--- src/rtl/trace_grid_recorder_pkg.sv ---
// Purpose: shared state type, grid constants and default geometry for the trace grid recorder.
// Latency: n/a, declarations only.
// Backpressure: n/a.
//
// Contents: trace_state_e (IDLE/TRACING/DONE), 4x4 grid constants, cursor widths,
// default trace-area geometry and the cell index packing helper.
package trace_pkg;

  // Grid geometry: fixed 4x4 grid, 16 cells, 4-bit cell index.
  localparam int GRID_DIM   = 4;
  localparam int NUM_CELLS  = GRID_DIM * GRID_DIM;
  localparam int CELL_IDX_W = 4;

  // Visit order: one nibble per registered cell; the length runs 0..16.
  localparam int SEQ_W      = NUM_CELLS * CELL_IDX_W;
  localparam int SEQ_LEN_W  = 5;

  // Cursor coordinate widths.
  localparam int ROW_W      = 9;
  localparam int COL_W      = 10;

  // Default trace-area geometry and timing, in pixels and frames.
  localparam int DEF_TRACE_ROW0     = 40;
  localparam int DEF_TRACE_COL0     = 120;
  localparam int DEF_CELL_SIZE      = 100;
  localparam int DEF_DWELL_FRAMES   = 4;
  localparam int DEF_TIMEOUT_FRAMES = 180;

  typedef enum logic [1:0] {
    IDLE    = 2'd0,
    TRACING = 2'd1,
    DONE    = 2'd2
  } trace_state_e;

  // Cell index is row-major: row_cell*4 + col_cell.
  function automatic logic [CELL_IDX_W-1:0] cell_index(input logic [1:0] row_cell,
                                                       input logic [1:0] col_cell);
    return {row_cell, col_cell};
  endfunction

endpackage

--- src/rtl/trace_grid_recorder_if.sv ---
// Purpose: groups the cursor/control inputs and the trace result outputs of the recorder.
// Latency: n/a, wiring only.
// Backpressure: none; all signals are level or single-cycle pulses.
//
// Signals: frame_tick, cursor_row[8:0], cursor_col[9:0], start, clear   (towards recorder)
//          trace_mask[15:0], seq_out[63:0], seq_len[4:0], busy, done, timed_out (from recorder)
// Modports: master = cursor front end side, slave = recorder side.
interface trace_grid_recorder_if;
  import trace_pkg::*;

  logic                  frame_tick;
  logic [ROW_W-1:0]      cursor_row;
  logic [COL_W-1:0]      cursor_col;
  logic                  start;
  logic                  clear;

  logic [NUM_CELLS-1:0]  trace_mask;
  logic [SEQ_W-1:0]      seq_out;
  logic [SEQ_LEN_W-1:0]  seq_len;
  logic                  busy;
  logic                  done;
  logic                  timed_out;

  modport master (
    output frame_tick, cursor_row, cursor_col, start, clear,
    input  trace_mask, seq_out, seq_len, busy, done, timed_out
  );

  modport slave (
    input  frame_tick, cursor_row, cursor_col, start, clear,
    output trace_mask, seq_out, seq_len, busy, done, timed_out
  );

endinterface

--- src/rtl/trace_grid_recorder_cell_locator.sv ---
// Purpose: maps a cursor pixel position onto a 4x4 grid cell index.
// Latency: combinational, zero cycles.
// Backpressure: none.
//
// Ports: i_cursor_row[8:0], i_cursor_col[9:0] -> o_cell_idx[3:0], o_cell_valid.
// Parameters: TRACE_ROW0, TRACE_COL0, CELL_SIZE (grid origin and cell edge in pixels).
module trace_cell_locator
  import trace_pkg::*;
#(
  parameter int TRACE_ROW0 = DEF_TRACE_ROW0,
  parameter int TRACE_COL0 = DEF_TRACE_COL0,
  parameter int CELL_SIZE  = DEF_CELL_SIZE
) (
  input  logic [ROW_W-1:0]      i_cursor_row,
  input  logic [COL_W-1:0]      i_cursor_col,
  output logic [CELL_IDX_W-1:0] o_cell_idx,
  output logic                  o_cell_valid
);

  // Wide enough for both cursor axes and the far edge of the trace area.
  localparam int CMP_W = 12;

  // Cell boundaries along each axis; the cell is found by comparing against
  // these constants instead of dividing.
  localparam logic [CMP_W-1:0] ROW_B0  = CMP_W'(TRACE_ROW0);
  localparam logic [CMP_W-1:0] ROW_B1  = CMP_W'(TRACE_ROW0 + CELL_SIZE);
  localparam logic [CMP_W-1:0] ROW_B2  = CMP_W'(TRACE_ROW0 + 2 * CELL_SIZE);
  localparam logic [CMP_W-1:0] ROW_B3  = CMP_W'(TRACE_ROW0 + 3 * CELL_SIZE);
  localparam logic [CMP_W-1:0] ROW_END = CMP_W'(TRACE_ROW0 + GRID_DIM * CELL_SIZE);

  localparam logic [CMP_W-1:0] COL_B0  = CMP_W'(TRACE_COL0);
  localparam logic [CMP_W-1:0] COL_B1  = CMP_W'(TRACE_COL0 + CELL_SIZE);
  localparam logic [CMP_W-1:0] COL_B2  = CMP_W'(TRACE_COL0 + 2 * CELL_SIZE);
  localparam logic [CMP_W-1:0] COL_B3  = CMP_W'(TRACE_COL0 + 3 * CELL_SIZE);
  localparam logic [CMP_W-1:0] COL_END = CMP_W'(TRACE_COL0 + GRID_DIM * CELL_SIZE);

  logic [CMP_W-1:0] w_row;
  logic [CMP_W-1:0] w_col;
  logic [1:0]       w_row_cell;
  logic [1:0]       w_col_cell;
  logic             w_row_in;
  logic             w_col_in;

  assign w_row = CMP_W'(i_cursor_row);
  assign w_col = CMP_W'(i_cursor_col);

  // Highest boundary passed wins. Positions before the first boundary fall
  // through to 0 but are flagged invalid below.
  always_comb begin
    w_row_cell = 2'd0;
    if (w_row >= ROW_B3) begin
      w_row_cell = 2'd3;
    end else if (w_row >= ROW_B2) begin
      w_row_cell = 2'd2;
    end else if (w_row >= ROW_B1) begin
      w_row_cell = 2'd1;
    end
  end

  always_comb begin
    w_col_cell = 2'd0;
    if (w_col >= COL_B3) begin
      w_col_cell = 2'd3;
    end else if (w_col >= COL_B2) begin
      w_col_cell = 2'd2;
    end else if (w_col >= COL_B1) begin
      w_col_cell = 2'd1;
    end
  end

  assign w_row_in     = (w_row >= ROW_B0) && (w_row < ROW_END);
  assign w_col_in     = (w_col >= COL_B0) && (w_col < COL_END);
  assign o_cell_valid = w_row_in && w_col_in;
  assign o_cell_idx   = cell_index(w_row_cell, w_col_cell);

endmodule

--- src/rtl/trace_grid_recorder.sv ---
// Purpose: records which 4x4 grid cells the wand cursor dwelt in, and the order they were first visited.
// Latency: a registration on a frame_tick is visible on the outputs the next cycle; busy/done follow the same cycle.
// Backpressure: none; inputs are sampled only on frame_tick and never stalled.
//
// Ports: clk, reset (synchronous, active high), bus (trace_grid_recorder_if.slave):
//   in : frame_tick, cursor_row[8:0], cursor_col[9:0], start, clear
//   out: trace_mask[15:0] (feeds vga_controller.ir_in), seq_out[63:0], seq_len[4:0],
//        busy, done, timed_out
// Build option: define TRACE_SEQ_EN to store the visit order in seq_out; without it
//   seq_out reads 0 and no sequence storage exists. Everything else is identical.
module trace_grid_recorder
  import trace_pkg::*;
#(
  parameter int TRACE_ROW0     = DEF_TRACE_ROW0,
  parameter int TRACE_COL0     = DEF_TRACE_COL0,
  parameter int CELL_SIZE      = DEF_CELL_SIZE,
  parameter int DWELL_FRAMES   = DEF_DWELL_FRAMES,
  parameter int TIMEOUT_FRAMES = DEF_TIMEOUT_FRAMES
) (
  input  logic                  clk,
  input  logic                  reset,
  trace_grid_recorder_if.slave  bus
);

  localparam int DWELL_W = $clog2(DWELL_FRAMES + 1);
  localparam int TO_W    = $clog2(TIMEOUT_FRAMES + 1);

  localparam logic [DWELL_W-1:0]   DWELL_MAX   = DWELL_W'(DWELL_FRAMES);
  localparam logic [TO_W-1:0]      TIMEOUT_MAX = TO_W'(TIMEOUT_FRAMES);
  localparam logic [SEQ_LEN_W-1:0] SEQ_FULL    = SEQ_LEN_W'(NUM_CELLS);

  // Current cursor cell.
  logic [CELL_IDX_W-1:0] w_cell_idx;
  logic                  w_cell_vld;

  // Architectural state and its next values.
  trace_state_e          r_state,     w_state_nxt;
  logic [NUM_CELLS-1:0]  r_mask,      w_mask_nxt;
  logic [SEQ_LEN_W-1:0]  r_seq_len,   w_seq_len_nxt;
  logic                  r_timed_out, w_timed_out_nxt;
  logic                  r_busy;
  logic                  r_done;

  // Dwell tracking: the cell seen on the previous tracing tick and how long
  // the cursor has stayed there.
  logic [DWELL_W-1:0]    r_dwell,     w_dwell_nxt;
  logic [CELL_IDX_W-1:0] r_prev_idx,  w_prev_idx_nxt;
  logic                  r_prev_vld,  w_prev_vld_nxt;

  // Frames since the last registration.
  logic [TO_W-1:0]       r_timeout,   w_timeout_nxt;

  // Per-tick candidate values, only committed on a tracing tick.
  logic                  w_tick;
  logic                  w_wipe;
  logic                  w_same;
  logic                  w_reg;
  logic [DWELL_W-1:0]    w_dwell_upd;
  logic [SEQ_LEN_W-1:0]  w_seq_len_upd;
  logic [TO_W-1:0]       w_timeout_upd;

  trace_cell_locator #(
    .TRACE_ROW0 (TRACE_ROW0),
    .TRACE_COL0 (TRACE_COL0),
    .CELL_SIZE  (CELL_SIZE)
  ) u_locator (
    .i_cursor_row (bus.cursor_row),
    .i_cursor_col (bus.cursor_col),
    .o_cell_idx   (w_cell_idx),
    .o_cell_valid (w_cell_vld)
  );

  // A frame tick sharing a cycle with start or clear is dropped, so a new
  // trace always begins its dwell count on the following tick.
  assign w_tick = bus.frame_tick && !bus.start && !bus.clear;

  // Clear always wipes; start wipes only when not already tracing.
  assign w_wipe = bus.clear || (bus.start && (r_state != TRACING));

  // Dwell, registration and timeout candidates for the current tick.
  always_comb begin
    w_same        = w_cell_vld && r_prev_vld && (w_cell_idx == r_prev_idx);
    w_dwell_upd   = '0;
    if (w_same) begin
      w_dwell_upd = (r_dwell == DWELL_MAX) ? DWELL_MAX : r_dwell + DWELL_W'(1);
    end else if (w_cell_vld) begin
      w_dwell_upd = DWELL_W'(1);
    end

    // A cell already in the mask never registers a second time.
    w_reg         = w_cell_vld && (w_dwell_upd == DWELL_MAX) && !r_mask[w_cell_idx];
    w_seq_len_upd = r_seq_len + SEQ_LEN_W'(w_reg);

    // The timeout only runs once the first cell is in, and saturates.
    w_timeout_upd = r_timeout;
    if (w_reg) begin
      w_timeout_upd = '0;
    end else if ((r_seq_len != '0) && (r_timeout != TIMEOUT_MAX)) begin
      w_timeout_upd = r_timeout + TO_W'(1);
    end
  end

  // Next-state and datapath update.
  always_comb begin
    w_state_nxt     = r_state;
    w_mask_nxt      = r_mask;
    w_seq_len_nxt   = r_seq_len;
    w_timed_out_nxt = r_timed_out;
    w_dwell_nxt     = r_dwell;
    w_prev_idx_nxt  = r_prev_idx;
    w_prev_vld_nxt  = r_prev_vld;
    w_timeout_nxt   = r_timeout;

    if (w_wipe) begin
      w_state_nxt     = bus.clear ? IDLE : TRACING;
      w_mask_nxt      = '0;
      w_seq_len_nxt   = '0;
      w_timed_out_nxt = 1'b0;
      w_dwell_nxt     = '0;
      w_prev_idx_nxt  = '0;
      w_prev_vld_nxt  = 1'b0;
      w_timeout_nxt   = '0;
    end else begin
      case (r_state)
        TRACING: begin
          if (w_tick) begin
            w_dwell_nxt    = w_dwell_upd;
            w_prev_idx_nxt = w_cell_idx;
            w_prev_vld_nxt = w_cell_vld;
            w_timeout_nxt  = w_timeout_upd;
            if (w_reg) begin
              w_mask_nxt    = r_mask | (NUM_CELLS'(1) << w_cell_idx);
              w_seq_len_nxt = w_seq_len_upd;
            end
            // A full grid ends the trace normally, even on the same tick the
            // timeout would otherwise expire.
            if (w_seq_len_upd == SEQ_FULL) begin
              w_state_nxt     = DONE;
              w_timed_out_nxt = 1'b0;
            end else if (w_timeout_upd == TIMEOUT_MAX) begin
              w_state_nxt     = DONE;
              w_timed_out_nxt = 1'b1;
            end
          end
        end
        default: begin
          // IDLE and DONE only leave on start/clear, handled above.
        end
      endcase
    end
  end

  always_ff @(posedge clk) begin
    if (reset) begin
      r_state     <= IDLE;
      r_mask      <= '0;
      r_seq_len   <= '0;
      r_timed_out <= 1'b0;
      r_busy      <= 1'b0;
      r_done      <= 1'b0;
      r_dwell     <= '0;
      r_prev_idx  <= '0;
      r_prev_vld  <= 1'b0;
      r_timeout   <= '0;
    end else begin
      r_state     <= w_state_nxt;
      r_mask      <= w_mask_nxt;
      r_seq_len   <= w_seq_len_nxt;
      r_timed_out <= w_timed_out_nxt;
      r_busy      <= (w_state_nxt == TRACING);
      r_done      <= (w_state_nxt == DONE);
      r_dwell     <= w_dwell_nxt;
      r_prev_idx  <= w_prev_idx_nxt;
      r_prev_vld  <= w_prev_vld_nxt;
      r_timeout   <= w_timeout_nxt;
    end
  end

`ifdef TRACE_SEQ_EN
  logic [SEQ_W-1:0] r_seq;
  logic [SEQ_W-1:0] w_seq_nxt;

  // The registering cell goes into the nibble addressed by the count of
  // cells registered so far; seq_len is at most 15 while still tracing.
  always_comb begin
    w_seq_nxt = r_seq;
    if (w_wipe) begin
      w_seq_nxt = '0;
    end else if ((r_state == TRACING) && w_tick && w_reg) begin
      w_seq_nxt[{r_seq_len[3:0], 2'b00} +: CELL_IDX_W] = w_cell_idx;
    end
  end

  always_ff @(posedge clk) begin
    if (reset) begin
      r_seq <= '0;
    end else begin
      r_seq <= w_seq_nxt;
    end
  end

  assign bus.seq_out = r_seq;
`else
  assign bus.seq_out = '0;
`endif

  assign bus.trace_mask = r_mask;
  assign bus.seq_len    = r_seq_len;
  assign bus.busy       = r_busy;
  assign bus.done       = r_done;
  assign bus.timed_out  = r_timed_out;

endmodule

--- src/flat_wrapper.sv ---
// flat-port wrapper written by rule: the top's interface ports become plain ports
module trace_grid_recorder_flat import trace_pkg::*;
#(
  parameter int TRACE_ROW0     = DEF_TRACE_ROW0,
  parameter int TRACE_COL0     = DEF_TRACE_COL0,
  parameter int CELL_SIZE      = DEF_CELL_SIZE,
  parameter int DWELL_FRAMES   = DEF_DWELL_FRAMES,
  parameter int TIMEOUT_FRAMES = DEF_TIMEOUT_FRAMES
)
  (clk, reset, bus_frame_tick, bus_cursor_row, bus_cursor_col, bus_start, bus_clear, bus_trace_mask, bus_seq_out, bus_seq_len, bus_busy, bus_done, bus_timed_out);
  trace_grid_recorder_if bus_i ();
  input  logic clk;
  input  logic reset;
  input wire logic [$bits(bus_i.frame_tick)-1:0] bus_frame_tick;
  input wire logic [$bits(bus_i.cursor_row)-1:0] bus_cursor_row;
  input wire logic [$bits(bus_i.cursor_col)-1:0] bus_cursor_col;
  input wire logic [$bits(bus_i.start)-1:0] bus_start;
  input wire logic [$bits(bus_i.clear)-1:0] bus_clear;
  output wire logic [$bits(bus_i.trace_mask)-1:0] bus_trace_mask;
  output wire logic [$bits(bus_i.seq_out)-1:0] bus_seq_out;
  output wire logic [$bits(bus_i.seq_len)-1:0] bus_seq_len;
  output wire logic [$bits(bus_i.busy)-1:0] bus_busy;
  output wire logic [$bits(bus_i.done)-1:0] bus_done;
  output wire logic [$bits(bus_i.timed_out)-1:0] bus_timed_out;
  assign bus_i.frame_tick = bus_frame_tick;
  assign bus_i.cursor_row = bus_cursor_row;
  assign bus_i.cursor_col = bus_cursor_col;
  assign bus_i.start = bus_start;
  assign bus_i.clear = bus_clear;
  assign bus_trace_mask = bus_i.trace_mask;
  assign bus_seq_out = bus_i.seq_out;
  assign bus_seq_len = bus_i.seq_len;
  assign bus_busy = bus_i.busy;
  assign bus_done = bus_i.done;
  assign bus_timed_out = bus_i.timed_out;
  trace_grid_recorder #(.TRACE_ROW0(TRACE_ROW0), .TRACE_COL0(TRACE_COL0), .CELL_SIZE(CELL_SIZE), .DWELL_FRAMES(DWELL_FRAMES), .TIMEOUT_FRAMES(TIMEOUT_FRAMES)) u_core (.clk(clk), .reset(reset), .bus(bus_i));
endmodule
--- config.mk ---
export PLATFORM = ihp-sg13g2
export DESIGN_NAME = trace_grid_recorder_flat
export DESIGN_NICKNAME = d
export VERILOG_FILES = /design/src/rtl/trace_grid_recorder_pkg.sv /design/src/rtl/trace_grid_recorder_if.sv /design/src/rtl/trace_grid_recorder_cell_locator.sv /design/src/rtl/trace_grid_recorder.sv /design/src/flat_wrapper.sv
export SDC_FILE = /design/constraint.sdc
export NUM_CORES = 1
export LEC_CHECK = 0
export ABC_CLOCK_PERIOD_IN_PS = 2550
export BUFFER_PORTS_ARGS = -buffer_cell sg13g2_buf_2
export CAP_MARGIN = 30
export CELL_PAD_IN_SITES_DETAIL_PLACEMENT = 2
export CELL_PAD_IN_SITES_GLOBAL_PLACEMENT = 2
export CORE_ASPECT_RATIO = 0.75
export CORE_MARGIN = 20
export CORE_UTILIZATION = 31
export CTS_BUF_LIST = sg13g2_buf_8 sg13g2_buf_16
export CTS_CLUSTER_DIAMETER = 30
export CTS_CLUSTER_SIZE = 8
export DETAILED_ROUTE_END_ITERATION = 7
export PLACE_DENSITY_LB_ADDON = 0.1
export RECOVER_POWER = 25
export SLEW_MARGIN = 20
export SYNTH_ARGS = -nofsm -noshare
export SYNTH_HDL_FRONTEND = slang
export SYNTH_SLANG_ARGS = --single-unit
export TNS_END_PERCENT = 50
--- constraint.sdc ---
create_clock -name clk -period 2.55 [get_ports clk]
set_clock_uncertainty 0.1 [all_clocks]
set_input_delay 0.1275 -clock clk [delete_from_list [all_inputs] [get_ports clk]]
set_output_delay 0.1275 -clock clk [all_outputs]
set_load 0.02 [all_outputs]
; ---- Word-level counts from Yosys, hierarchy flattened
; Index checks and enable logic that the tools add are counted.
[word_totals]
reg_bits = 42
wordCells = 78
out_inout_bits = 88
[classes]
n_shift = 1
add_sub_neg = 3
eq_ne = 10
magnitude_cmp = 11
mux = 21
n_bitwise = 1
reduce_logical = 21
[op_table]
columns = op, count
row1 = "10-bit by 9-bit greater-or-equal comparator with 1-bit output, second input constant", 2
row2 = "9-bit by 8-bit greater-or-equal comparator with 1-bit output, second input constant", 2
row3 = 2-bit 2-to-1 mux, 9
row4 = 8-bit 2-to-1 mux, 2
row5 = 16-bit OR, 1
row6 = "1-bit by 4-bit left shift with 16-bit output, first input constant", 1
row7 = 1-bit logical AND, 11
row8 = "10-bit by 7-bit greater-or-equal comparator with 1-bit output, second input constant", 1
row9 = "10-bit by 8-bit greater-or-equal comparator with 1-bit output, second input constant", 1
row10 = "10-bit < comparator, second input constant", 1
row11 = "9-bit by 6-bit greater-or-equal comparator with 1-bit output, second input constant", 1
row12 = "9-bit greater-or-equal comparator, second input constant", 1
row13 = "9-bit < comparator, second input constant", 1
row14 = "8-bit by 1-bit adder with 8-bit output, second input constant", 1
row15 = "8-bit == test, second input constant", 1
row16 = "8-bit inequality test, second input constant", 1
row17 = 1-bit 2-to-1 mux, 7
row18 = "3-bit == test, second input constant", 2
row19 = 3-bit 2-to-1 mux, 2
row20 = 3-bit AND reduction, 2
row21 = 5-bit by 1-bit adder with 5-bit output, 1
row22 = "5-bit == test, second input constant", 1
row23 = "4-bit by 5-bit < comparator with 1-bit output, second input constant", 1
row24 = 5-bit nonzero test, 1
row25 = 11 further kinds, 14

; ---- Longest topological paths before layout
; Gate-level depths: netlist of the first run.
[logic_depth]
ltp_word = 18
depth_mapped = 11
ltp_nobuf = 9

; ---- Cells and area by module
; From an unflattened synthesis of the first run, not the netlist that was laid out.
[hier_totals]
cells_unflattened = 375
area_unflattened_um2 = 5254.4
[by_module_without_submodules]
columns = mod, seq_area_each_um2, cells_per_inst, n_inst, area_each_um2
row1 = trace_grid_recorder, 2057.5, 339, 1, 4933.3
row2 = trace_cell_locator, 0.0, 36, 1, 321.1

; ---- Worst setup path after synthesis of the first run
; Ideal clock, no wire load.
[synth_timing]
path_type = input to register
startpoint = input bus_cursor_row[4]
endpoint = register u_core.r_seq_len[1], in the netlist u_core.bus.seq_len[1]
required_time_ps = 2328
setup_ps = 122
slack_ps = 633
n_path_buf = 2
path_stages = 11
arrival_ps = 1695
cell_sequence = and3_2 nand2b_1 a221oi_1 buf_8 xnor2_1 nand4_1 nor3_2 nand4_1 buf_4 nor3_2 mux2_1
[synth_between]
elab_chain_cells = 11
[synth_rtl]
columns = item, line
row1 = "start, declared", flat_wrapper.sv:15  ; input wire logic [$bits(bus_i.cursor_row)-1:0] bus_cursor_row;
row2 = 9-bit by 8-bit greater-or-equal comparator with 1-bit output, trace_grid_recorder_cell_locator.sv:55  ; end else if (w_row >= ROW_B1) begin
row3 = 1-bit 2-to-1 mux, trace_grid_recorder_cell_locator.sv:55
row4 = 2-bit 2-to-1 mux, trace_grid_recorder_cell_locator.sv:53  ; end else if (w_row >= ROW_B2) begin
row5 = 2-bit 2-to-1 mux, trace_grid_recorder_cell_locator.sv:51  ; if (w_row >= ROW_B3) begin
row6 = 4-bit == test, trace_grid_recorder.sv:82  ; w_same = w_cell_vld && r_prev_vld && (w_cell_idx == r_prev_idx);
row7 = 1-bit logical AND, trace_grid_recorder.sv:82
row8 = 3-bit 2-to-1 mux, trace_grid_recorder.sv:84  ; if (w_same) begin
row9 = 3-bit == test, trace_grid_recorder.sv:91  ; w_reg = w_cell_vld && (w_dwell_upd == DWELL_MAX) && !r_mask[w_cell_idx];
row10 = 1-bit logical AND, trace_grid_recorder.sv:91
row11 = 1-bit logical AND *, trace_grid_recorder.sv:91
row12 = 5-bit by 1-bit adder with 5-bit output or 3-bit AND reduction (tied branches), n/a
row13 = "end signal, assigned", trace_grid_recorder.sv:168  ; r_seq_len <= w_seq_len_nxt;
row14 = "end, declared", trace_grid_recorder.sv:39  ; logic [SEQ_LEN_W-1:0] r_seq_len, w_seq_len_nxt;
; Every way passes the cells marked *; elsewhere a longest branch is shown, timed or not. The select of a mux whose other input is x is not followed.
; A chain may end at the register's enable or synchronous reset.

; ---- Worst setup path in the final report of the first run
[layout_timing]
startpoint = input bus_cursor_row[6]
endpoint = register u_core.r_mask[5], in the netlist u_core.bus.trace_mask[5]
[layout_between]
elab_chain_cells = 11
[layout_rtl]
columns = item, line
row1 = 9-bit by 8-bit greater-or-equal comparator with 1-bit output, trace_grid_recorder_cell_locator.sv:55
row2 = 1-bit 2-to-1 mux, trace_grid_recorder_cell_locator.sv:55
row3 = 2-bit 2-to-1 mux, trace_grid_recorder_cell_locator.sv:53
row4 = 2-bit 2-to-1 mux, trace_grid_recorder_cell_locator.sv:51
row5 = 4-bit == test, trace_grid_recorder.sv:82
row6 = 1-bit logical AND, trace_grid_recorder.sv:82
row7 = 3-bit 2-to-1 mux, trace_grid_recorder.sv:84
row8 = 3-bit == test, trace_grid_recorder.sv:91
row9 = 1-bit logical AND (2 in a row), trace_grid_recorder.sv:91
row10 = 3-bit AND reduction (no source line), n/a
row11 = "end signal, assigned", trace_grid_recorder.sv:167  ; r_mask <= w_mask_nxt;
row12 = "end, declared", trace_grid_recorder.sv:38  ; logic [NUM_CELLS-1:0] r_mask, w_mask_nxt;
; Parallel ways exist; a longest one is shown, timed or not. The select of a mux whose other input is x is not followed.

==> out/metrics.yaml, run 1 <==
die:
  start_util_pct: 32.9
  rows: 28
  die_area_sq_mm: 0.0288
  ios: 112
  die_h_um: 152
  die_width_um: 189
  core_area_sq_mm: 0.0157
  n_tap_cell: 0
pwr:
  power.switching_w: 0.000290
  pwr-share-comb_pct: 8.6
  ir_worst_vdd_mv: 2.25
  p_clk_share_pct: 31.2
  switching_share_pct: 19.5
  leakagePower_nw: 599
  powerDensity_mw_per_mm2: 244
  seqPwrFrac_pct: 60.2
  p_int_w: 0.00119
clocking:
  tritoncts: "built"
  cts_resized: 0
  clockRootBuffer: "buf_8"
  cts_max_level: 3
  clock-sinks: 42
  clock_latency_ps: 170
  clock_path_buffers: 2
  postCtsSetupRepairBufs: 0
  postCtsHoldBufs: 0
  cts_buffers: 9
  clk_pin_slew_ps: 30
outcome:
  status: "finished clean"
final_layout:
  instances_no_fill: 485
  area_growth_pct: 17.4
  multi_input_area_sq_mm: 0.00244
  drive_above_1_share_pct: 9.07
  final_core_util_pct: 38.6
  seq_area_sq_mm: 0.00206
  antenna_cells: 0
  fin_area_sq_mm: 0.00608
  fillers: 1150
  nNetsFinal: 505
setup_path:
  start_kind: "input port"
  required_ps: 2470
  criticalPathCategory: "in2reg"
  slowest_delay_ps: 290
  crit_path_max_fanout: 8
  crit_top_cell: "buf_2"
  cp.arrival_ps: 2010
  crit_slowest_cell: "nand3_1"
  cpLargestDelayFamily: "simple AND/OR/NAND/NOR gates"
  critical_path.cell_chain: "buf_2, and3_2, nand2b_1, a221oi_1, buf_2, buf_1, mux4_1, a21oi_1, and4_1, nand3_1, o21ai_1"
  cp-end-kind: "flip-flop"
  crit_buf_inv: 3
sta:
  max_freq_mhz: 480
  drv_fanout: 0
  fin_crit_ps: 2080
  fin_setup_tns_ps: 0
  worst_pin_slew_ps: 298
  max_slew_margin_pct: 88.1
  slew_violations: 0
  whs_ps: 97.3
  rsz0062_at_grt: "false"
  period_share_pct: 81.7
  setup_viol: 0
  hold_viol_final: 0
route:
  drc_errors: 0
  wl_um: 12700
  wl_per_cell_um: 26.2
  vias_per_cell: 5.19
  wl_metal2_um: 6440
  metal3_length_um: 6170
  drtIter0Drc: 90
  firstDrtPassIters: 4
  drt.antenna.violating_nets: 0
  vias: 2516
  wl_metal4_um: 111
logic_synthesis:
  ys_ff_latch: 42
  yosysUniqueCellTypes: 34
  yosysWarnings: 1
  synth_top_area_share_pct: 39.7
  synth-main-ff-cell: "dfrbpq_1"
  syn_inst: 382
  syn_area_sq_mm: 0.00518
  synthTopCellsByArea: "dfrbpq_1, buf_1, o21ai_1"
  synth.most_common_cell: "buf_1"
  synth_common_cells: "buf_1, dfrbpq_1, o21ai_1, nand2_1, nor2_1"
  synth_area_leader_cell: "dfrbpq_1"
  postSynthAreaPerCell_sq_um: 13.6
  ys_seq_area_share_pct: 39.7
global_routing:
  grt_pass1_vias: 2890
  grt_overflow: 0
  track_usage_pct: 5.94
  grt_antenna_before_repair: 0
  grt_pass1_wl_um: 19500
  grt_start_max_net_pins: 9
placement:
  place_area_sq_mm: 0.00587
  port_buffers: 43
  place.gp.congestion: 0.537
  place_inst: 470
  place_hpwl_um: 10500
hold_path:
  hold_class: "in2reg"
flow_run:
  drv_cap: 0
## per-layer routing
layer	global-route usage, %	part of all wire [%]	vias up
Metal3	10.4	49	14
Metal2	13.7	51	1137
Metal5	0	0	-
Metal1	-	-	1365
Metal4	0	0.87	0
## cell families after synthesis
logic type,count (synthesis),synth area share (%)
buffers and inverters,92,12.9
other,2,0.280
muxes,14,5.74
xor gates and xnor gates,4,1.12
AOI/OAI and AO/OA,77,14.2
DFF,42,39.7
and+or+nand+nor,151,26.0
## per-stage QoR
step	setup WS (ps)	total power, W
3_5_place_dp	280	0.00102
6_report	467	0.00148
3_3_place_gp	317	0.00102
4_1_cts	465	0.00150
5_1_grt	313	0.00154
2_1_floorplan	633	0.00101
## worst min-delay path, delay by kind of cell
family,cells,cell delay [ps]
and+or+nand+nor,1,100
buffers and inverters,1,50
AOI/OAI and AO/OA,1,50
## layout by cell type (no fill, tap or decap), types with 6 or more instances in the layout
master,count
inv_1,22
tiehi,42
buf_1,32
a21oi_1,26
nand3_1,8
nor2_1,30
dfrbpq_1,42
mux2_1,10
buf_8,9
nand2_1,39
nor2b_1,6
buf_2,28
nand2b_1,7
and2_1,13
nor3_1,16
o21ai_1,40
tielo,64
## power by group through the flow
stage	Clock (W)	Combinational, W	Sequential (W)
2_1_floorplan	0	0.000110	0.000902
3_3_place_gp	0	0.000119	0.000902
3_5_place_dp	0	0.000121	0.000902
4_1_cts	0.000483	0.000122	0.000893
5_1_grt	0.000501	0.000143	0.000893
6_report	0.000463	0.000127	0.000894
## final timing paths
path                              end  depth (start not counted)                      from  slack, ps
min                 u_core.r_state[0]                          3                     reset        100
max          u_core.bus.trace_mask[5]                         11         bus_cursor_row[6]        470
max reg2reg           u_core.bus.busy                          9     u_core.bus.seq_len[0]        730
min reg2reg  u_core.bus.trace_mask[4]                          2  u_core.bus.trace_mask[4]        200
## state kept, by name (all words and copies together) (netlist names)
register / cells
u_core.bus.timed_out: 1
u_core.r_prev_vld: 1
u_core.bus.seq_len: 5
u_core.r_state: 2
u_core.r_dwell: 3
u_core.bus.trace_mask: 16
u_core.bus.done: 1
u_core.r_timeout: 8
u_core.bus.busy: 1
u_core.r_prev_idx: 4
## area by class of cell
type | count | share of cell area, %
inverters | 16 | 1.43
clock buffers | 9 | 3.49
clock inverters | 6 | 0.537
multi-input cells | 246 | 40.1
repair buffers | 60 | 7.99
tie cells | 106 | 12.6
flip-flops and latches | 42 | 33.8
Note: power is estimated with default switching activity, not from simulation.
==> run 2, diff against run 1 <==
- ABC_AREA: unset -> 1
- ABC_CLOCK_PERIOD_IN_PS: 2550 -> 2000
- CORE_UTILIZATION: 31 -> 30
- clock period: 2.55 -> 2 ns (I/O delays scaled with it)
==> out/metrics.yaml, run 2 <==
outcome:
  status: "finished clean"  # unchanged
clocking:
  cts_max_level: 3  # unchanged
  tritoncts: "built"  # unchanged
  clock_path_buffers: 2  # unchanged
  clock_latency_ps: 180  # was 170 ps
  cts_buffers: 9  # unchanged
  clockRootBuffer: "buf_8"  # unchanged
  clock-sinks: 42  # unchanged
  clk_pin_slew_ps: 30  # about the same
placement:
  port_buffers: 43  # unchanged
  place.gp.congestion: 0.549  # was 0.537
  place_area_sq_mm: 0.00615  # was 0.00587 sq mm
  place_hpwl_um: 11600  # was 10500 um
setup_path:
  critical_path_cell_count: 19  # was 11
  crit_slowest_cell: "dfrbpq_2"  # was nand3_1
  r2r_setup_slack_ps: 140  # was 730 ps
  cp.arrival_ps: 1810  # was 2010 ps
  slowest_delay_ps: 190  # was 290 ps
  crit_end: "u_core.bus.timed_out"  # was u_core.bus.trace_mask[5]
  cp-startpoint: "u_core.r_timeout[6]"  # was bus_cursor_row[6]
  crit_path_max_fanout: 4  # was 8
  start_kind: "flip-flop"  # was input port
  cpLargestDelayFamily: "simple AND/OR/NAND/NOR gates"  # unchanged
  r2r_end: "u_core.bus.timed_out"  # was u_core.bus.busy
  required_ps: 1950  # was 2470 ps
  cp-end-kind: "flip-flop"  # unchanged
  r2r-start: "u_core.r_timeout[6]"  # was u_core.bus.seq_len[0]
  critical_path.cell_chain: "inv_2, nand2_2, nor3_2, nand2_2, nand2_2, nor2b_2, nand2_2, nor3_2, buf_2, nand2_2, nor3_2, buf_1, nor2_2, o21ai_1, nand3_1, nand3_1, buf_1, a21oi_2, nor3_2"  # was buf_2, and3_2, nand2b_1, a221oi_1, buf_2, buf_1, mux4_1, a21oi_1, and4_1, nand3_1, o21ai_1
  criticalPathCategory: "reg2reg"  # was in2reg
  crit_top_cell: "nand2_2"  # was buf_2
  r2r_cells: 19  # was 9
  crit_buf_inv: 4  # was 3
logic_synthesis:
  yosysWarnings: 1  # unchanged
  ys_seq_area_share_pct: 40.2  # was 39.7%
  synth-main-ff-cell: "dfrbpq_1"  # unchanged
  syn_inst: 412  # was 382
  synth.most_common_cell: "buf_1"  # unchanged
  synth_area_leader_cell: "dfrbpq_1"  # unchanged
  yosysUniqueCellTypes: 28  # was 34
  syn_area_sq_mm: 0.00512  # was 0.00518 sq mm
  synth_top_area_share_pct: 40.2  # was 39.7%
  postSynthAreaPerCell_sq_um: 12.4  # was 13.6 sq um
  synthTopCellsByArea: "dfrbpq_1, buf_1, nand3_1"  # was dfrbpq_1, buf_1, o21ai_1
  ys_ff_latch: 42  # unchanged
  synth_common_cells: "buf_1, inv_1, nand3_1, nand2_1"  # was buf_1, dfrbpq_1, o21ai_1, nand2_1, nor2_1
sta:
  drv_fanout: 0  # unchanged
  max_slew_margin_pct: 87.3  # was 88.1%
  whs_ps: 34.8  # was 97.3 ps
  period_share_pct: 93.2
  rsz0062_at_grt: "true"  # was false
  hold_viol_final: 0  # unchanged
  setup_viol: 0  # unchanged
  fin_crit_ps: 1860
  max_freq_mhz: 537
  slew_violations: 0  # unchanged
  worst_pin_slew_ps: 319  # was 298 ps
flow_run:
  drv_cap: 0  # unchanged
final_layout:
  fin_area_sq_mm: 0.00659  # was 0.00608 sq mm
  antenna_cells: 0  # unchanged
  nNetsFinal: 589  # was 505
  final_core_util_pct: 40.0  # was 38.6%
  drive_above_1_share_pct: 16.2  # was 9.07%
  largest_reg_flops: 16  # unchanged
  final_common_cell: "buf_1"  # was tielo
  layout_common_cells: "buf_1, tielo, inv_1, nand3_1, tiehi"  # was tielo, dfrbpq_1, tiehi, o21ai_1, nand2_1
  area_growth_pct: 28.8  # was 17.4%
route:
  wl_metal4_um: 68  # was 111 um
  drc_errors: 0  # unchanged
  vias: 2759  # was 2516
  firstDrtPassIters: 4  # unchanged
  vias_per_cell: 4.85  # was 5.19
  metal3_length_um: 6820  # was 6170 um
  wl_um: 13600  # was 12700 um
  wl_metal2_um: 6730  # was 6440 um
  drt.antenna.violating_nets: 0  # unchanged
  drtIter0Drc: 81  # was 90
  highest-signal-layer: "Metal4"  # unchanged
  wl_per_cell_um: 23.9  # was 26.2 um
pwr:
  p_total_w: 0.00191  # was 0.00148 W
  leakagePower_nw: 613  # was 599 nW
  powerDensity_mw_per_mm2: 290  # was 244 mW/mm^2
  ir_worst_vdd_mv: 2.65  # was 2.25 mV
hold_path:
  hold_class: "in2reg"  # unchanged
die:
  start_util_pct: 31.1  # was 32.9%
  die_width_um: 191  # was 189 um
  ios: 112  # unchanged
  core_area_sq_mm: 0.0165  # was 0.0157 sq mm
  rows: 29  # was 28
  die_h_um: 153  # was 152 um
  n_tap_cell: 0  # unchanged
  die_area_sq_mm: 0.0292  # was 0.0288 sq mm
global_routing:
  track_usage_pct: 6.31  # was 5.94%
  grt_pass1_vias: 3198  # was 2890
  grt_antenna_before_repair: 0  # unchanged
  grt_overflow: 0  # unchanged
  grt_start_max_net_pins: 9  # unchanged
  grt_pass1_wl_um: 21000  # was 19500 um
## run 2: worst min-delay path by stage
stage                    from                end  depth (start not counted)
finish              bus_clear  u_core.r_state[1]                          4
global route        bus_clear  u_core.r_state[1]                          4
CTS                 bus_clear  u_core.r_state[1]                          4
detailed placement      reset  u_core.r_state[1]                          2
global placement        reset  u_core.r_state[1]                          2
floorplan               reset  u_core.r_state[1]                          1
## run 2: routing by layer
| metal | GRT usage (%) | up-vias |
|---|---|---|
| Metal4 | 0 | 0 |
| Metal5 | 0 | - |
| Metal2 | 14.2 | 1232 |
| Metal3 | 11.3 | 13 |
| Metal1 | - | 1514 |
## run 2: cell type report
cell class	count	area, sq um
sequential	42	2060
tie	106	769
clock buffer	9	212
multi-input combinational	243	2320
clock inverter	6	32.7
inverter	52	294
fill	1210	9880
timing repair buffer	111	904
## run 2: tightest hold or removal path, stage by stage
cell	delay, ps
buf_2	60
nor2_1	50
nand2_2	40
nor2_1	30
## run 2: logic make-up after synthesis
logic type / count (synthesis) / share of synthesized area (%)
other: 2 / 0.284
flip-flops: 42 / 40.2
AO/OA/AOI/OAI: 63 / 11.5
buffers and inverters: 125 / 16.1
AND/OR/NAND/NOR: 170 / 29.1
XOR/XNOR: 10 / 2.84
## run 2: repair_timing
action                                  4_1_cts  5_1_grt
hold endpoints to repair                      1        0
endpoints found under the setup margin        4       18
resized for setup                             4       24
hold buffers                                  1        0
setup buffers                                 1       11
pin swaps                                     0       14
## run 2: where the power goes
part	internal (W)	switching [W]
logic	0.0000505	0.000139
clock network	0.000340	0.000242
registers	0.00114	0.000000975
total	0.00153	0.000383
## run 2: through the flow
| step | setup TNS [ps] | cells | worst slack, ps |
|---|---|---|---|
| 5_1_grt | -23.3 | 569 | -19.6 |
| 4_1_cts | 0 | 559 | 14.5 |
| 2_1_floorplan | 0 | 516 | 159 |
| 3_3_place_gp | -71.4 | 542 | -28.2 |
| 6_report | 0 | 569 | 136 |
| 3_5_place_dp | -1060 | 542 | -113 |
==> run 3, diff against run 2 <==
- RECOVER_POWER: 25 -> unset
==> out/metrics.yaml, run 3 (synthesis gave the netlist of run 2 again) <==
setup_path:
  crit_slowest_cell: "dfrbpq_2"  # unchanged
  criticalPathCategory: "reg2reg"  # unchanged
  cp.arrival_ps: 1810  # about the same
  slowest_delay_ps: 190  # about the same
  cp-end-kind: "flip-flop"  # unchanged
  crit_path_max_fanout: 4  # unchanged
  critical_path.cell_chain: "inv_2, nand2_2, nor3_2, nand2_2, nand2_2, nor2b_2, nand2_2, nor3_2, buf_2, nand2_2, nor3_2, buf_1, nor2_2, o21ai_1, nand3_1, nand3_1, buf_1, a21oi_2, nor3_2"  # unchanged
  required_ps: 1950  # about the same
  crit_top_cell: "nand2_2"  # unchanged
  start_kind: "flip-flop"  # unchanged
  r2r_setup_slack_ps: 140  # about the same
route:
  firstDrtPassIters: 4  # unchanged
  vias: 2760  # was 2759
  metal3_length_um: 6860  # was 6820 um
  drc_errors: 0  # unchanged
  wl_um: 13600  # about the same
  drtIter0Drc: 69  # was 81
  wl_metal4_um: 75  # was 68 um
  wl_metal2_um: 6710  # was 6730 um
  drt.antenna.violating_nets: 0  # unchanged
  wl_per_cell_um: 24.0  # was 23.9 um
  vias_per_cell: 4.85  # about the same
global_routing:
  metal2_usage_pct: 14.2  # unchanged
  grt_overflow: 0  # unchanged
  grt_start_max_net_pins: 9  # unchanged
  grt_pass1_wl_um: 21000  # unchanged
  grt_antenna_before_repair: 0  # unchanged
  grt_pass1_vias: 3198  # unchanged
  metal4_usage_pct: 0  # unchanged
  track_usage_pct: 6.31  # unchanged
  gr-max-usage-layer: "Metal2"  # unchanged
  use_metal3_pct: 11.3  # unchanged
sta:
  max_slew_margin_pct: 87.3  # about the same
  timing.final.ws_setup_ps: 140  # was 136 ps
  slew_violations: 0  # unchanged
  hold_viol_final: 0  # unchanged
  rsz0062_at_grt: "true"  # unchanged
  setup_viol: 0  # unchanged
  drv_fanout: 0  # unchanged
  period_share_pct: 93.0  # was 93.2%
  fin_crit_ps: 1860  # about the same
  worst_pin_slew_ps: 319  # about the same
  max_freq_mhz: 538  # was 537 MHz
pwr:
  p_clk_share_pct: 30.5  # about the same
  pwr-share-comb_pct: 9.9  # about the same
  powerDensity_mw_per_mm2: 289  # was 290 mW/mm^2
  seqPwrFrac_pct: 59.6  # about the same
  switching_share_pct: 20.1  # was 20.0%
  p_int_w: 0.00153  # about the same
  power.switching_w: 0.000384  # was 0.000383 W
  ir_worst_vdd_mv: 2.66  # was 2.65 mV
  leakagePower_nw: 613  # about the same
final_layout:
  area_growth_pct: 29.3  # was 28.8%
  layout_common_cells: "tielo, buf_1, inv_1, buf_2, nand3_1"  # was buf_1, tielo, inv_1, nand3_1, tiehi
  antenna_cells: 0  # unchanged
  drive_above_1_share_pct: 18.6  # was 16.2%
  nNetsFinal: 589  # unchanged
  instances_no_fill: 569  # unchanged
  largest_reg_flops: 16  # unchanged
  fillers: 1207  # was 1210
  final_common_cell: "tielo"  # was buf_1
die:
  core_area_sq_mm: 0.0165  # unchanged
  ios: 112  # unchanged
  die_area_sq_mm: 0.0292  # unchanged
  rows: 29  # unchanged
  die_h_um: 153  # unchanged
  start_util_pct: 31.1  # unchanged
  n_tap_cell: 0  # unchanged
  die_width_um: 191  # unchanged
clocking:
  tritoncts: "built"  # unchanged
  clock-sinks: 42  # unchanged
  clock_path_buffers: 2  # unchanged
  clock_latency_ps: 180  # about the same
  cts_max_level: 3  # unchanged
  clockRootBuffer: "buf_8"  # unchanged
  cts_buffers: 9  # unchanged
  clk_pin_slew_ps: 30  # about the same
flow_run:
  drv_cap: 0  # unchanged
placement:
  place_hpwl_um: 11600  # unchanged
  place_inst: 542  # unchanged
  place.gp.congestion: 0.549  # unchanged
  post-place-ws_ps: -113  # unchanged
  port_buffers: 43  # unchanged
outcome:
  status: "finished clean"  # unchanged
hold_path:
  hold_class: "in2reg"  # unchanged
[run 3: cell types whose count changed in the layout (fill, tap and decap cells not counted)]
cell	previous run	this run
buf_2	36	50
buf_1	72	58
[run 3: power groups by stage]
stage               clock network (W)  logic, W  registers, W
floorplan                           0  0.000145       0.00115
global placement                    0  0.000172       0.00115
detailed placement                  0  0.000176       0.00115
CTS                          0.000602  0.000178       0.00114
global route                 0.000633  0.000215       0.00114
finish                       0.000584  0.000190       0.00114
[run 3: final cells by class]
type	instances	area [sq um]	area share (%)
clock inverter	6	32.7	0.494
timing repair buffer	111	929	14.0
sequential	42	2060	31.2
multi-input combinational	243	2320	35.0
tie	106	769	11.6
clock buffer	9	212	3.21
inverter	52	294	4.44
[run 3: through the flow]
stage                     area, sq um  setup TNS [ps]  hold slack [ps]  utilization [%]  power, W
after CTS                        6440               0             24.8             39.1   0.00192
after detailed placement         6150           -1060              125             37.4   0.00133
after floorplan                  5870               0             55.9                -   0.00130
final                            6620               0             34.3             40.2   0.00191
after global placement           6150           -71.4              128             37.4   0.00132
after global routing             6620           -23.3             32.6             40.2   0.00199
[run 3: worst max-delay path, delay by kind of cell, from the launching register on]
family,cells,cell delay (ps)
buffers and inverters,4,360
DFF,1,190
and+or+nand+nor,13,910
AOI/OAI and AO/OA,2,150
[run 3: final timing paths]
check / depth (start not counted) / start / endpoint
setup / recovery: 19 / u_core.r_timeout[6] / u_core.bus.timed_out
hold / removal: 4 / bus_clear / u_core.r_state[1]
setup reg to reg: 19 / u_core.r_timeout[6] / u_core.bus.timed_out
hold reg to reg: 2 / u_core.bus.timed_out / u_core.bus.timed_out
[run 3: what timing repair did]
action | CTS | global route
hold buffers | 1 | 0
endpoints found under the hold margin | 1 | 0
pin swaps | 0 | 14
resized for setup | 4 | 24
setup buffers | 1 | 11
endpoints found under the setup margin | 4 | 18
[run 3: metal layers]
layer / up-vias / share of wire [%]
Metal1: 1514 / -
Metal2: 1235 / 49
Metal3: 11 / 50
Metal4: 0 / 0.55
Metal5: - / 0
